<file path="src/rtl/usb_pkg.sv">
`default_nettype none
// ============================================================================
// Module      : usb_pkg
// Description : Shared USB full-speed types and constants (TX/RX paths).
// Revision    : 1.0 - initial release
// ============================================================================
package usb_pkg;

    typedef enum logic [2:0] {
        TX_NONE  = 3'd0,
        TX_DATA0 = 3'd1,
        TX_ACK   = 3'd2,
        TX_NAK   = 3'd3,
        TX_STALL = 3'd4
    } tx_packet_t;

    localparam logic [3:0] c_PID_DATA0 = 4'h3;
    localparam logic [3:0] c_PID_ACK   = 4'h2;
    localparam logic [3:0] c_PID_NAK   = 4'hA;
    localparam logic [3:0] c_PID_STALL = 4'hE;

    typedef enum logic [1:0] {
        LINE_J   = 2'd0,
        LINE_K   = 2'd1,
        LINE_SE0 = 2'd2
    } line_state_t;

    localparam logic [15:0] c_CRC16_POLY    = 16'h8005;
    localparam logic [15:0] c_CRC16_INIT    = 16'hFFFF;
    localparam logic [15:0] c_CRC16_RESIDUE = 16'hB001;
    localparam logic [7:0]  c_SYNC_BYTE     = 8'h80;

    // Bits travel LSB first, so the serial CRC runs in reflected form.
    function automatic logic [15:0] reflect16(input logic [15:0] value);
        logic [15:0] result;
        for (int i = 0; i < 16; i++) result[i] = value[15-i];
        return result;
    endfunction

    localparam logic [15:0] c_CRC16_POLY_REFL = reflect16(c_CRC16_POLY);

    function automatic logic [7:0] pid_byte(input logic [2:0] code);
        logic [3:0] pid;
        case (code)
            3'd1:    pid = c_PID_DATA0;
            3'd2:    pid = c_PID_ACK;
            3'd3:    pid = c_PID_NAK;
            default: pid = c_PID_STALL;
        endcase
        return {~pid, pid};
    endfunction

endpackage
`default_nettype wire

</file>
<file path="src/rtl/usb_crc16.sv">
`default_nettype none
// ============================================================================
// Module      : usb_crc16
// Description : Serial USB CRC16, one payload bit per shift_en, LSB first.
// Revision    : 1.0 - initial release
// ============================================================================
module usb_crc16
    import usb_pkg::*;
(
    input  logic        clk,
    input  logic        n_rst,
    input  logic        clear,
    input  logic        shift_en,
    input  logic        din,
    output logic [15:0] crc_out
);

    logic [15:0] r_crc;
    logic        w_fb;

    assign w_fb = din ^ r_crc[0];

    always_ff @(posedge clk) begin
        if (!n_rst) begin
            r_crc <= c_CRC16_INIT;
        end else if (clear) begin
            r_crc <= c_CRC16_INIT;
        end else if (shift_en) begin
            r_crc <= (r_crc >> 1) ^ (w_fb ? c_CRC16_POLY_REFL : 16'h0000);
        end
    end

    assign crc_out = r_crc;

endmodule
`default_nettype wire

</file>
<file path="src/rtl/usb_tx.sv">
`default_nettype none
// ============================================================================
// Module      : usb_tx
// Description : USB FS packet transmitter: SYNC/PID/DATA/CRC16/EOP with NRZI
//               and bit stuffing, payload pulled from the TX data buffer.
// Revision    : 1.0 - initial release
// ============================================================================
module usb_tx
    import usb_pkg::*;
#(
    parameter int CLKS_PER_BIT = 8,
    parameter int MAX_PAYLOAD  = 64
) (
    input  logic       clk,
    input  logic       n_rst,
    input  logic [2:0] tx_packet,
    input  logic [7:0] tx_packet_data,
    input  logic [6:0] buffer_occupancy,
    output logic       get_tx_packet_data,
    output logic       tx_transfer_active,
    output logic       tx_error,
    output logic       dplus_out,
    output logic       dminus_out
);

    localparam int              CNT_W     = (CLKS_PER_BIT > 2) ? $clog2(CLKS_PER_BIT) : 1;
    localparam logic [CNT_W-1:0] c_RELOAD  = CNT_W'(CLKS_PER_BIT - 1);
    localparam logic [6:0]      c_MAX_LEN = 7'(MAX_PAYLOAD);

    typedef enum logic [2:0] {
        ST_IDLE   = 3'd0,
        ST_SYNC   = 3'd1,
        ST_PID    = 3'd2,
        ST_DATA   = 3'd3,
        ST_CRC_LO = 3'd4,
        ST_CRC_HI = 3'd5,
        ST_EOP    = 3'd6
    } state_t;

    state_t      r_state,   w_state_nxt;
    logic [CNT_W-1:0] r_bit_cnt, w_cnt_nxt;
    logic [7:0]  r_byte,    w_byte_nxt;
    logic [2:0]  r_bit_idx, w_bit_idx_nxt;
    logic [2:0]  r_ones,    w_ones_nxt;
    logic        r_level,   w_level_nxt;
    line_state_t r_line,    w_line_nxt;
    logic [1:0]  r_eop_cnt, w_eop_nxt;
    logic [6:0]  r_len,     w_len_nxt;
    logic [2:0]  r_pkt,     w_pkt_nxt;
    logic        r_active,  w_active_nxt;
    logic        r_error,   w_error_nxt;

    logic        w_tick, w_accept, w_stuff_due;
    logic        w_pop, w_crc_clear, w_crc_shift;
    logic        w_emit, w_emit_bit, w_load, w_to_eop;
    logic [7:0]  w_load_byte;
    logic [6:0]  w_occ_clamped;
    logic [15:0] w_crc;

    assign w_tick        = (r_bit_cnt == '0);
    assign w_accept      = (tx_packet != TX_NONE) && (tx_packet <= TX_STALL);
    assign w_stuff_due   = (r_ones == 3'd6);
    assign w_occ_clamped = (buffer_occupancy > c_MAX_LEN) ? c_MAX_LEN : buffer_occupancy;

    always_comb begin
        w_state_nxt   = r_state;
        w_cnt_nxt     = r_bit_cnt;
        w_byte_nxt    = r_byte;
        w_bit_idx_nxt = r_bit_idx;
        w_ones_nxt    = r_ones;
        w_level_nxt   = r_level;
        w_line_nxt    = r_line;
        w_eop_nxt     = r_eop_cnt;
        w_len_nxt     = r_len;
        w_pkt_nxt     = r_pkt;
        w_active_nxt  = r_active;
        w_error_nxt   = 1'b0;
        w_pop         = 1'b0;
        w_crc_clear   = 1'b0;
        w_crc_shift   = 1'b0;
        w_emit        = 1'b0;
        w_emit_bit    = 1'b0;
        w_load        = 1'b0;
        w_load_byte   = '0;
        w_to_eop      = 1'b0;

        case (r_state)
            ST_IDLE: begin
                if (w_accept) begin
                    w_state_nxt  = ST_SYNC;
                    w_pkt_nxt    = tx_packet;
                    w_len_nxt    = (tx_packet == TX_DATA0) ? w_occ_clamped : 7'd0;
                    w_active_nxt = 1'b1;
                    w_crc_clear  = 1'b1;
                    w_load       = 1'b1;
                    w_load_byte  = c_SYNC_BYTE;
                end
            end
            ST_EOP: begin
                if (!w_tick) begin
                    w_cnt_nxt = r_bit_cnt - CNT_W'(1);
                end else begin
                    w_cnt_nxt = c_RELOAD;
                    case (r_eop_cnt)
                        2'd0: w_eop_nxt = 2'd1;
                        2'd1: begin
                            w_eop_nxt   = 2'd2;
                            w_line_nxt  = LINE_J;
                            w_level_nxt = 1'b1;
                        end
                        default: begin
                            w_eop_nxt    = 2'd0;
                            w_state_nxt  = ST_IDLE;
                            w_active_nxt = 1'b0;
                        end
                    endcase
                end
            end
            default: begin
                // Byte states: a pending stuff bit always wins over the next data bit.
                if (!w_tick) begin
                    w_cnt_nxt = r_bit_cnt - CNT_W'(1);
                end else if (w_stuff_due) begin
                    w_emit     = 1'b1;
                    w_emit_bit = 1'b0;
                end else if (r_bit_idx != 3'd7) begin
                    w_bit_idx_nxt = r_bit_idx + 3'd1;
                    w_emit        = 1'b1;
                    w_emit_bit    = r_byte[w_bit_idx_nxt];
                    w_crc_shift   = (r_state == ST_DATA);
                end else begin
                    case (r_state)
                        ST_SYNC: begin
                            w_state_nxt = ST_PID;
                            w_load      = 1'b1;
                            w_load_byte = pid_byte(r_pkt);
                        end
                        ST_CRC_LO: begin
                            w_state_nxt = ST_CRC_HI;
                            w_load      = 1'b1;
                            w_load_byte = ~w_crc[15:8];
                        end
                        ST_CRC_HI: w_to_eop = 1'b1;
                        default: begin
                            if (r_pkt != TX_DATA0) begin
                                w_to_eop = 1'b1;
                            end else if (r_len == 7'd0) begin
                                w_state_nxt = ST_CRC_LO;
                                w_load      = 1'b1;
                                w_load_byte = ~w_crc[7:0];
                            end else if (buffer_occupancy == 7'd0) begin
                                w_error_nxt = 1'b1;
                                w_to_eop    = 1'b1;
                            end else begin
                                w_pop       = 1'b1;
                                w_state_nxt = ST_DATA;
                                w_len_nxt   = r_len - 7'd1;
                                w_load      = 1'b1;
                                w_load_byte = tx_packet_data;
                                w_crc_shift = 1'b1;
                            end
                        end
                    endcase
                end
            end
        endcase

        if (w_load) begin
            w_byte_nxt    = w_load_byte;
            w_bit_idx_nxt = 3'd0;
            w_emit        = 1'b1;
            w_emit_bit    = w_load_byte[0];
        end
        // NRZI: a raw 0 toggles the line, a raw 1 holds it.
        if (w_emit) begin
            w_level_nxt = w_emit_bit ? r_level : ~r_level;
            w_line_nxt  = w_level_nxt ? LINE_J : LINE_K;
            w_ones_nxt  = w_emit_bit ? r_ones + 3'd1 : 3'd0;
            w_cnt_nxt   = c_RELOAD;
        end
        if (w_to_eop) begin
            w_state_nxt = ST_EOP;
            w_line_nxt  = LINE_SE0;
            w_eop_nxt   = 2'd0;
            w_ones_nxt  = 3'd0;
            w_cnt_nxt   = c_RELOAD;
        end
    end

    always_ff @(posedge clk) begin
        if (!n_rst) begin
            r_state   <= ST_IDLE;
            r_bit_cnt <= c_RELOAD;
            r_byte    <= '0;
            r_bit_idx <= '0;
            r_ones    <= '0;
            r_level   <= 1'b1;
            r_line    <= LINE_J;
            r_eop_cnt <= '0;
            r_len     <= '0;
            r_pkt     <= '0;
            r_active  <= 1'b0;
            r_error   <= 1'b0;
        end else begin
            r_state   <= w_state_nxt;
            r_bit_cnt <= w_cnt_nxt;
            r_byte    <= w_byte_nxt;
            r_bit_idx <= w_bit_idx_nxt;
            r_ones    <= w_ones_nxt;
            r_level   <= w_level_nxt;
            r_line    <= w_line_nxt;
            r_eop_cnt <= w_eop_nxt;
            r_len     <= w_len_nxt;
            r_pkt     <= w_pkt_nxt;
            r_active  <= w_active_nxt;
            r_error   <= w_error_nxt;
        end
    end

    usb_crc16 u_crc (
        .clk      (clk),
        .n_rst    (n_rst),
        .clear    (w_crc_clear),
        .shift_en (w_crc_shift),
        .din      (w_emit_bit),
        .crc_out  (w_crc)
    );

    // The buffer advances on the pop edge, so no pop may leak out while in reset.
    assign get_tx_packet_data = w_pop & n_rst;
    assign tx_transfer_active = r_active;
    assign tx_error           = r_error;
    assign dplus_out          = (r_line == LINE_J);
    assign dminus_out         = (r_line == LINE_K);

endmodule
`default_nettype wire

</file>
<file path="config.mk">
export PLATFORM = ihp-sg13g2
export DESIGN_NAME = usb_tx
export DESIGN_NICKNAME = d
export VERILOG_FILES = /design/src/rtl/usb_pkg.sv /design/src/rtl/usb_crc16.sv /design/src/rtl/usb_tx.sv
export SDC_FILE = /design/constraint.sdc
export NUM_CORES = 1
export LEC_CHECK = 0
export BUFFER_PORTS_ARGS = -buffer_cell sg13g2_buf_4
export CORE_ASPECT_RATIO = 0.75
export CORE_MARGIN = 20
export CORE_UTILIZATION = 34
export DETAILED_ROUTE_END_ITERATION = 7
export SYNTH_ARGS = -nofsm -noshare
export SYNTH_HDL_FRONTEND = slang
export SYNTH_SLANG_ARGS = --single-unit
export TNS_END_PERCENT = 5
</file>
<file path="constraint.sdc">
create_clock -name clk -period 1.6 [get_ports clk]
set_clock_uncertainty 0.05 [all_clocks]
set_input_delay 0.08 -clock clk [delete_from_list [all_inputs] [get_ports clk]]
set_output_delay 0.08 -clock clk [all_outputs]
set_load 0.1 [all_outputs]
</file>
==> impl_metrics.tcl, run 1 <==
set metrics [dict create \
    status "finished clean" \
    max_stage_delay_ns 0.25 \
    combPwrFrac_pct 33.4 \
    clkTransAtPathRegs_ns 0.03 \
    placed_area_mm2 0.00676 \
    ant_nets 0 \
    coreArea_mm2 0.0166 \
    top_layer "Metal4" \
    clkPwrFrac_pct 18.4 \
    synth_seq_cells 52 \
    dr.pass1.iters 6 \
    setup_viol 0 \
    yosysMostFrequentCell "nand2_1" \
    die_w_um 192 \
    fin_crit_ns 1.57 \
    cp.buffers_inverters 0 \
    cp_slowest_cell "or4_1" \
    antenna_cells 0 \
    wirelength_um 12100 \
    tap_cells 0 \
    rows 29 \
    final_area_mm2 0.00718 \
    clk_path_buf_depth 2 \
    synth_area_leaders "dfrbpq_1 43%, nand2_1 7.2%, o21ai_1 6.2%" \
    synth_comb_area_leader "simple AND/OR/NAND/NOR gates" \
    synth.distinct_cells 33 \
    die_h_um 154 \
    cts_made_buffers 9 \
    synth_compound_area_share_pct 16.2 \
    drv_fanout 0 \
    hpwl_um 9610 \
    pin_count 25 \
    nets 549 \
    maxCapViolCount 0 \
    synthSimpleGateAreaFrac_pct 32.1 \
    p_switching_mw 1.26 \
    cp_top_family "simple AND/OR/NAND/NOR gates" \
    synth_top_area_share_pct 43.3 \
    power.density_mw_per_mm2 569 \
    synthTopCellsByCount "58 x nand2_1, 52 x dfrbpq_1, 40 x o21ai_1" \
    cts.sinks 52 \
    rsz0062_at_grt "true" \
    hp-class "in2reg" \
    area_growth_pct 22.0 \
    grt_pass1_wl_um 19200 \
    wl_metal4_um 255 \
    crit_path_end_kind "flop" \
    wl_metal2_um 5750 \
    synth_top_cell_by_area "dfrbpq_1" \
    worst_ep_required_time_ns 1.61 \
    vdd_ir_drop_max_mv 12.1 \
    grt_pass1_vias 3101 \
    portBuffers 24 \
    worst-slew-pin-transition_ns 0.281 \
    final.period_utilization_pct 98.3 \
    vias 3112 \
    synth-xor-area-share_pct 1.73 \
    swShare_pct 30.9 \
    ys_seq_area_share_pct 43.3 \
    grt_max_degree 9 \
    synth_top_flop_cell "dfrbpq_1" \
    synth_area_mm2 0.00588 \
    yosysWarnings 1 \
    routabilityCongestion 0.495 \
    drt-initial-drc-count 156 \
    clkLatencyLatePin_ns 0.18 \
    initial_utilization_pct 35.4 \
    max_slew_margin_pct 88.8 \
    antenna_found_initial 0 \
    crit_top_cell "or4_1" \
    synth_cells 405 \
    start_kind "flop" \
    grt-ovfl-total 0 \
    avgSynthCellArea_um2 14.5 \
    dp.cells 507 \
    die-area_mm2 0.0295 \
    cts_tree "done" \
    root_buffer "buf_8" \
    worstSetupPathType "reg2reg" \
    p_leak_nw 620 \
    viasPerCell 5.86 \
    path_cells "or4_1 > nor4_2 > or4_1 > nand3_1 > a221oi_1 > or3_1 > a21o_1" \
    instances_no_fill 531 \
    h-tree-depth 3 \
    drive_gt1_share_pct 12.6 \
    max_freq_mhz 636 \
    wl_metal3_um 6070 \
    synthMuxAreaShare_pct 1.88 \
    slew_violations 0 \
    arrival_ns 1.58 \
    p_seq_share_pct 48.2 \
    wire_per_inst_um 22.8 \
    drc 0 \
    internal_power_mw 2.82 \
    hold_viol_final 0 \
    grtUsageTotal_pct 5.61 \
    cp_max_fo 6 \
]
==> path summary, 6_finish.rpt <==
path                               start                             to  slack [ns]  cells after the start
setup / recovery   r_len[0]$_SDFFE_PN0P_  u_crc.crc_out[0]$_SDFFE_PP1P_        0.03                      7
setup reg to reg   r_len[0]$_SDFFE_PN0P_  u_crc.crc_out[0]$_SDFFE_PP1P_        0.03                      7
hold reg to reg   r_byte[6]$_SDFFE_PN0P_         r_byte[6]$_SDFFE_PN0P_        0.23                      2
hold / removal       buffer_occupancy[5]          r_len[5]$_SDFFE_PN0P_        0.03                      3
==> placed cells by master, fill, tap and decap left out, types with 2 or more instances in the layout <==
cell / n
a21o_1: 3
a21oi_1: 33
a21oi_2: 3
a221oi_1: 11
a22oi_1: 6
and2_1: 9
and3_1: 4
buf_1: 47
buf_2: 11
buf_4: 23
buf_8: 10
dfrbpq_1: 49
dfrbpq_2: 3
inv_1: 17
mux2_1: 4
nand2_1: 57
nand2b_1: 17
nand3_1: 27
nand3b_1: 8
nand4_1: 2
nor2_1: 35
nor2_2: 2
nor2b_1: 7
nor3_1: 13
nor3_2: 4
nor4_2: 6
o21ai_1: 40
or2_1: 6
or3_1: 5
or4_1: 2
tiehi: 52
xnor2_1: 4
xor2_1: 3
==> registers in the layout (all words and copies together) (netlist names) <==
signal,cells
r_state,3
r_line,2
r_pkt,3
r_byte,7
r_ones,3
r_bit_cnt,3
tx_transfer_active,1
u_crc.crc_out,16
r_len,7
r_level,1
r_bit_idx,3
r_eop_cnt,2
tx_error,1
==> worst min-delay path: cells and delay by family <==
kind / cells / cell delay, ns
buffers and inverters: 1 / 0.06
AOI/OAI and AO/OA: 1 / 0.05
and+or+nand+nor: 1 / 0.04
==> cells by family after synthesis <==
kind of cell,Yosys count
and+or+nand+nor,210
AOI/OAI and AO/OA,96
DFF,52
buffers and inverters,34
xor gates and xnor gates,7
muxes,5
other,1
==> power by group through the flow <==
| stage | clock network (mW) | logic [mW] | registers (mW) |
|---|---|---|---|
| final | 0.752 | 1.36 | 1.97 |
| after global routing | 0.822 | 1.48 | 1.98 |
| after CTS | 0.777 | 1.30 | 1.97 |
| after detailed placement | 0 | 1.28 | 1.98 |
| after global placement | 0 | 1.26 | 1.97 |
| after floorplan | 0 | 0.920 | 1.98 |
==> metal layers <==
| metal | global-route usage, % | up-vias |
|---|---|---|
| Metal5 | 0 | - |
| Metal4 | 0.0606 | 0 |
| Metal3 | 10.2 | 55 |
| Metal2 | 12.4 | 1392 |
| Metal1 | - | 1665 |
==> through the flow <==
| stage | TNS (ns) | util (%) | total power [mW] | setup slack, ns | hold WS, ns |
|---|---|---|---|---|---|
| 2_1_floorplan | 0 | - | 2.90 | 0.0419 | 0.140 |
| 3_3_place_gp | 0 | 40.7 | 3.24 | 0.0438 | 0.185 |
| 3_5_place_dp | 0 | 40.7 | 3.26 | 0.0235 | 0.187 |
| 4_1_cts | -0.000122 | 42.4 | 4.05 | -0.000122 | 0.0226 |
| 5_1_grt | -0.302 | 43.2 | 4.29 | -0.0415 | 0.0301 |
| 6_report | 0 | 43.2 | 4.09 | 0.0272 | 0.0337 |
==> what timing repair did <==
item	4_1_cts	5_1_grt
setup endpoints to repair	1	38
setup buffers	4	6
hold buffers	1	0
hold endpoints to repair	1	0
pin swaps	1	9
resized for setup	3	17
==> layout make-up <==
class | count | area [um2]
Timing Repair Buffer | 83 | 815
Clock inverter | 4 | 21.8
Sequential cell | 52 | 2550
Inverter | 13 | 70.8
Clock buffer | 9 | 212
Fill cell | 1042 | 9450
Tie cell | 52 | 377
Multi-Input combinational cell | 318 | 3130
Note: power is estimated with default switching activity, not from simulation.
==> inputs of run 2 (changes only) <==
--- a/config.mk
+++ b/config.mk
@@ -6,10 +6,12 @@
 export NUM_CORES = 1
 export LEC_CHECK = 0
 export BUFFER_PORTS_ARGS = -buffer_cell sg13g2_buf_4
+export CAP_MARGIN = 20
 export CORE_ASPECT_RATIO = 0.75
 export CORE_MARGIN = 20
 export CORE_UTILIZATION = 34
 export DETAILED_ROUTE_END_ITERATION = 7
+export MAX_ROUTING_LAYER = Metal4
 export SYNTH_ARGS = -nofsm -noshare
 export SYNTH_HDL_FRONTEND = slang
 export SYNTH_SLANG_ARGS = --single-unit
==> constraint.sdc (replaced) <==
create_clock -name clk -period 1.6 [get_ports clk]
set_clock_uncertainty 0.05 [all_clocks]
set_input_delay 0.08 -clock clk [delete_from_list [all_inputs] [get_ports clk]]
set_output_delay 0.08 -clock clk [all_outputs]
set_load 0.005 [all_outputs]
==> run 2 against run 1 <==
First-iteration DRC count is 1.9% higher. Power down 2.9%. Worst setup slack better by 0.021 ns. Critical path depth up 2. Die area unchanged. Maximum frequency rose by 1.3%. Register-to-register slack improved by 0.02 ns. Sequential share of layout area is 0.28 points higher. Sequential cell count unchanged. Clock power hardly changed. Utilization is 0.34 points lower. Hold slack improved by 0.013 ns. Critical path type unchanged. Critical endpoint is now r_level$_SDFFE_PN1P_. Highest routed layer unchanged.
==> impl_metrics.tcl, run 2 (synthesis gave the netlist of run 1 again) <==
set metrics [dict create \
    power.density_mw_per_mm2 557 \
    internal_power_mw 2.82 \
    post-route-util_pct 42.8 \
    hold_viol_final 0 \
    drv_fanout 0 \
    wire_per_inst_um 22.3 \
    clkLatencyLatePin_ns 0.18 \
    cp_max_fo 6 \
    p_leak_nw 620 \
    drt-initial-drc-count 159 \
    root_buffer "buf_8" \
    grt_max_degree 9 \
    grt_pass1_wl_um 18500 \
    rr_worst_depth 9 \
    drc 0 \
    crit_path_end_kind "flop" \
    coreArea_mm2 0.0166 \
    reg2reg_slack_ns 0.05 \
    worstSetupPathType "reg2reg" \
    area_growth_pct 21.0 \
    hpwl_um 9480 \
    worst-slew-pin-transition_ns 0.265 \
    placed_area_mm2 0.00676 \
    pin_count 25 \
    portBuffers 24 \
    clkPwrFrac_pct 19.0 \
    nets 545 \
    status "finished clean" \
    max_freq_mhz 644 \
    arrival_ns 1.56 \
    final.period_utilization_pct 97.0 \
    clkTransAtPathRegs_ns 0.03 \
    grt-ovfl-total 0 \
    clk_path_buf_depth 2 \
    worst_ep_required_time_ns 1.61 \
    fin_crit_ns 1.55 \
    p_switching_mw 1.15 \
    h-tree-depth 3 \
    largest_reg_flops 16 \
    cts_tree "done" \
    vias 3071 \
    r2r-start "r_len[3]$_SDFFE_PN0P_" \
    antenna_cells 0 \
    drive_gt1_share_pct 12.1 \
    instances_no_fill 527 \
    dr.pass1.iters 4 \
    whs_path_depth 3 \
    wirelength_um 11800 \
    p_seq_share_pct 49.8 \
    cts_made_buffers 9 \
    max_slew_margin_pct 89.4 \
    worstSetupStartpoint "r_len[3]$_SDFFE_PN0P_" \
    layout_commonest_cell "nand2_1" \
    rsz0062_at_grt "true" \
    rows 29 \
    die_h_um 154 \
    initial_utilization_pct 35.4 \
    dp.cells 507 \
    vdd_ir_drop_max_mv 12.8 \
    viasPerCell 5.83 \
    combPwrFrac_pct 31.3 \
    start_kind "flop" \
    r2r-end "r_level$_SDFFE_PN1P_" \
    hp-class "in2reg" \
    final_area_mm2 0.00712 \
    ant_nets 0 \
    die_w_um 192 \
    routabilityCongestion 0.603 \
    endpoint "r_level$_SDFFE_PN1P_" \
    fillers 1063 \
    swShare_pct 28.9 \
    setup_viol 0 \
    die-area_mm2 0.0295 \
    maxCapViolCount 0 \
    grtUsageTotal_pct 7.39 \
    mostFrequentLayoutCells "57 x nand2_1, 52 x tiehi, 49 x dfrbpq_1" \
    cts.sinks 52 \
    antenna_found_initial 0 \
    slew_violations 0 \
    grt_pass1_vias 3128 \
    tap_cells 0 \
]
-- run 2: cell types whose count changed in the layout (fill, tap and decap cells not counted), sizes merged --
cell  before  now
buf       91   87
-- run 2: power groups by stage --
| stage | sequential (mW) | combinational (mW) | clock, mW |
|---|---|---|---|
| global route | 1.99 | 1.35 | 0.811 |
| global placement | 1.98 | 1.16 | 0 |
| finish | 1.97 | 1.24 | 0.752 |
| detailed placement | 1.98 | 1.17 | 0 |
| CTS | 1.97 | 1.19 | 0.766 |
| floorplan | 1.94 | 0.837 | 0 |
-- run 2: worst min path at each step --
stage / startpoint / endpoint / slack, ns
finish: tx_packet[2] / r_pkt[2]$_SDFFE_PN0P_ / 0.05
global route: buffer_occupancy[5] / r_len[5]$_SDFFE_PN0P_ / 0.03
CTS: n_rst / r_level$_SDFFE_PN1P_ / 0.001
detailed placement: n_rst / r_level$_SDFFE_PN1P_ / 0.19
global placement: n_rst / r_level$_SDFFE_PN1P_ / 0.19
floorplan: buffer_occupancy[5] / r_len[5]$_SDFFE_PN0P_ / 0.14
-- run 2: through the flow --
| step | setup WS (ns) | hold WS [ns] | setup TNS [ns] | total power, mW |
|---|---|---|---|---|
| final | 0.0480 | 0.0466 | 0 | 3.97 |
| after global routing | -0.0142 | 0.0346 | -0.0300 | 4.15 |
| after CTS | 0.0138 | 0.00146 | 0 | 3.92 |
| after detailed placement | -0.00671 | 0.190 | -0.00671 | 3.15 |
| after global placement | 0.0582 | 0.186 | 0 | 3.13 |
| after floorplan | 0.204 | 0.140 | 0 | 2.78 |
-- run 2: area by class of cell --
type	count	area, um2	area share [%]
tie cells	52	377	5.30
clock buffers	9	212	2.98
flip-flops and latches	52	2550	35.9
multi-input cells	318	3110	43.6
inverters	13	70.8	0.994
repair buffers	79	778	10.9
clock inverters	4	21.8	0.306
-- run 2: per-layer routing --
metal   vias up  routed length (um)  part of all wire, %  track usage (%)
Metal1     1650                   -                    -                -
Metal2     1368                5570                   47             11.2
Metal3       53                5960                   51             10.2
Metal4        0                 220                  1.9                0
Metal5        -                   0                    0                -
-- run 2: worst max-delay path: stages, from the launching register on --
cell	delay, ns
dfrbpq_1	0.22
nor4_2	0.21
a221oi_1	0.15
or4_1	0.26
nand3_1	0.08
buf_2	0.10
nand2_2	0.10
buf_1	0.09
or3_1	0.14
nand3_1	0.04
-- run 2: timing repair --
item	4_1_cts	5_1_grt
endpoints found under the hold margin	0	1
resized for setup	2	16
hold buffers	0	1
setup endpoints to repair	2	34
setup buffers	2	4
pin swaps	1	8
==> inputs of run 3 (changes only) <==
--- a/config.mk
+++ b/config.mk
@@ -5,6 +5,7 @@
 export SDC_FILE = /design/constraint.sdc
 export NUM_CORES = 1
 export LEC_CHECK = 0
+export ABC_AREA = 1
 export BUFFER_PORTS_ARGS = -buffer_cell sg13g2_buf_4
 export CAP_MARGIN = 20
 export CORE_ASPECT_RATIO = 0.75
==> run 3 against run 2 <==
The flow now finishes with violations (negative setup slack). First-iteration DRC count decreased by 16%. Synthesized area is 7.1% lower. Power rose by 11%. Global-route usage grew 0.11 points. Final area down 3.6%. Clock power fell by 1%. Sequential cell count increased by 1. Combinational power up 31%. Largest cell class is now sequential cells. Largest power group unchanged.
==> impl_metrics.tcl, run 3 <==
set metrics [dict create \
    instances_no_fill 531 \
    wire_per_inst_um 20.4 \
    vdd_ir_drop_max_mv 9.05 \
    h-tree-depth 3 \
    yosysWarnings 1 \
    maxCapViolCount 0 \
    hp-class "in2reg" \
    dp.cells 503 \
    antenna_found_initial 0 \
    cts_tree "done" \
    die-area_mm2 0.0279 \
    cp_max_fo 4 \
    placed_area_mm2 0.00644 \
    viasPerCell 5.42 \
    crit_top_cell "nor2_2" \
    rsz0062_at_grt "true" \
    drc 0 \
    antenna_cells 0 \
    synth_top_area_share_pct 47.5 \
    min_to "r_level$_SDFFE_PN1P_" \
    reg2reg_slack_ns -0.02 \
    synthTopCellsByCount "58 x inv_1, 53 x dfrbpq_1, 52 x nand2_1" \
    initial_utilization_pct 35.4 \
    synth_top_cell_by_area "dfrbpq_1" \
    cp_top_family "simple AND/OR/NAND/NOR gates" \
    nets 550 \
    synth_area_leaders "dfrbpq_1 48%, a21oi_1 7.6%, nand2_1 6.9%" \
    slew_violations 0 \
    start_kind "flop" \
    dr.pass1.iters 4 \
    drive_gt1_share_pct 14.1 \
    synth_seq_cells 53 \
    crit_path_end_kind "flop" \
    tap_cells 0 \
    worst_ep_required_time_ns 1.62 \
    cts.sinks 53 \
    grt_pass1_wl_um 17100 \
    grt_pass1_vias 2980 \
    max_slew_margin_pct 89.2 \
    synth_area_mm2 0.00546 \
    synth.distinct_cells 28 \
    fin_crit_ns 1.62 \
    rr_worst_depth 14 \
    whs_path_depth 2 \
    clk_path_buf_depth 2 \
    grtUsageTotal_pct 7.50 \
    worstSetupPathType "reg2reg" \
    p_leak_nw 558 \
    wl_metal3_um 5350 \
    layout_commonest_cell "inv_1" \
    portBuffers 24 \
    die_h_um 150 \
    ant_nets 0 \
    wirelength_um 10800 \
    mostFrequentLayoutCells "56 x inv_1, 53 x tiehi, 52 x dfrbpq_1" \
    clkTransAtPathRegs_ns 0.03 \
    violations "negative setup slack" \
    root_buffer "buf_8" \
    setup_slack_ns -0.0239 \
    wl_metal2_um 5290 \
    final_area_mm2 0.00686 \
    area_growth_pct 25.6 \
    max_freq_mhz 616 \
    clkLatencyLatePin_ns 0.18 \
    yosysMostFrequentCell "inv_1" \
    r2r-end "r_ones[2]$_SDFFE_PP0P_" \
    wl_metal4_um 181 \
    routabilityCongestion 0.610 \
    pin_count 25 \
    avgSynthCellArea_um2 13.9 \
    synth_cells 393 \
    r2r-start "r_len[1]$_SDFFE_PN0P_" \
    power.density_mw_per_mm2 639 \
    cts_made_buffers 9 \
    hpwl_um 8630 \
    grt_max_degree 9 \
    status "finished, violations left" \
    min_from "n_rst" \
    whs_ns 0.0240 \
    max_stage_delay_ns 0.19 \
    drt-initial-drc-count 134 \
    hold_viol_final 0 \
    coreArea_mm2 0.0154 \
    vias 2876 \
    rows 28 \
    grt-ovfl-total 0 \
    path_cells "nor2_2 > nand3_1 > nor2b_2 > nand2_2 > nor2_2 > nor2_2 > o21ai_1 > nand3_1 > nand3_1 > buf_2 > nor2_2 > buf_1 > a21oi_2 > nor2_1" \
    arrival_ns 1.64 \
    cp_slowest_cell "dfrbpq_2" \
    setup_viol 3 \
    die_w_um 186 \
    drv_fanout 0 \
    final.period_utilization_pct 101 \
    cp.buffers_inverters 2 \
    largest_reg_flops 16 \
    synth_top_flop_cell "dfrbpq_1" \
    ys_seq_area_share_pct 47.5 \
    worst-slew-pin-transition_ns 0.270 \
]
-- run 3: changes by cell type after synthesis, moves of 6 or more --
cell,previous run,this run
a21oi_1,36,46
a221oi_1,11,3
a22oi_1,6,19
and2_1,10,1
buf_2,10,2
inv_1,13,58
nand2_1,58,52
nand2b_1,18,7
nand3b_1,8,1
nor2b_1,8,2
nor3_1,15,7
or2_1,6,0
-- run 3: cells by family (layout without fill, tap and decap cells) --
family,after synthesis,in the layout,share of synthesized area (%)
flip-flops,53,53,47.5
buffers and inverters,68,154,7.24
AND/OR/NAND/NOR,149,149,22.6
other,1,53,0.133
XOR/XNOR,11,11,2.92
AO/OA/AOI/OAI,111,111,19.6
-- run 3: worst max-delay path by stage --
stage / from / slack [ns] / to / cells after the start
after CTS: r_len[1]$_SDFFE_PN0P_ / -0.008 / r_ones[2]$_SDFFE_PP0P_ / 12
final: r_len[1]$_SDFFE_PN0P_ / -0.02 / r_ones[2]$_SDFFE_PP0P_ / 14
after global routing: r_len[1]$_SDFFE_PN0P_ / -0.14 / r_ones[2]$_SDFFE_PP0P_ / 14
after detailed placement: buffer_occupancy[2] / -0.06 / r_line[0]$_SDFFE_PP0P_ / 12
after floorplan: r_len[0]$_SDFFE_PN0P_ / 0.04 / r_ones[2]$_SDFFE_PP0P_ / 15
after global placement: r_len[1]$_SDFFE_PN0P_ / 0.07 / r_ones[2]$_SDFFE_PP0P_ / 12
-- run 3: worst register-to-register path, stage by stage (launching register included) --
cell	delay [ns]
dfrbpq_2	0.19
nor2_2	0.06
nand3_1	0.10
nor2b_2	0.09
nand2_2	0.06
nor2_2	0.09
nor2_2	0.06
o21ai_1	0.18
nand3_1	0.14
nand3_1	0.14
buf_2	0.12
nor2_2	0.04
buf_1	0.07
a21oi_2	0.07
nor2_1	0.04
-- run 3: what timing repair did --
| item | 4_1_cts | 5_1_grt |
|---|---|---|
| pin swaps | 0 | 15 |
| gates resized for setup | 0 | 24 |
| hold buffers | 0 | 0 |
| endpoints found under the setup margin | 2 | 44 |
| setup buffers | 0 | 16 |
-- run 3: power by group --
group          total [mW]  switching (mW)  internal [mW]
Combinational        1.63            1.01          0.618
Clock               0.741           0.322          0.419
Sequential           2.01          0.0619           1.95
Total                4.39            1.40           2.99
-- run 3: layout make-up --
| cell class | count | area, um2 |
|---|---|---|
| sequential | 53 | 2600 |
| multi-input combinational | 271 | 2510 |
| tie | 53 | 385 |
| clock inverter | 3 | 16.3 |
| clock buffer | 9 | 212 |
| fill | 985 | 8580 |
| inverter | 60 | 343 |
| timing repair buffer | 82 | 798 |
-- run 3: layer usage --
metal	global-route usage (%)	up-vias	part of all wire, %
Metal3	9.93	35	49
Metal4	0	0	1.7
Metal1	-	1583	-
Metal2	11.9	1258	49
Metal5	-	-	0
-- run 3: through the flow --
step           setup TNS (ns)  power, mW  util [%]  setup slack [ns]
5_1_grt                 -1.21       4.64      44.4            -0.140
3_3_place_gp                0       3.49      41.7            0.0653
2_1_floorplan               0       3.00         -            0.0396
6_report              -0.0631       4.39      44.4           -0.0239
4_1_cts               -0.0141       4.25      43.2          -0.00826
3_5_place_dp           -0.197       3.49      41.7           -0.0553
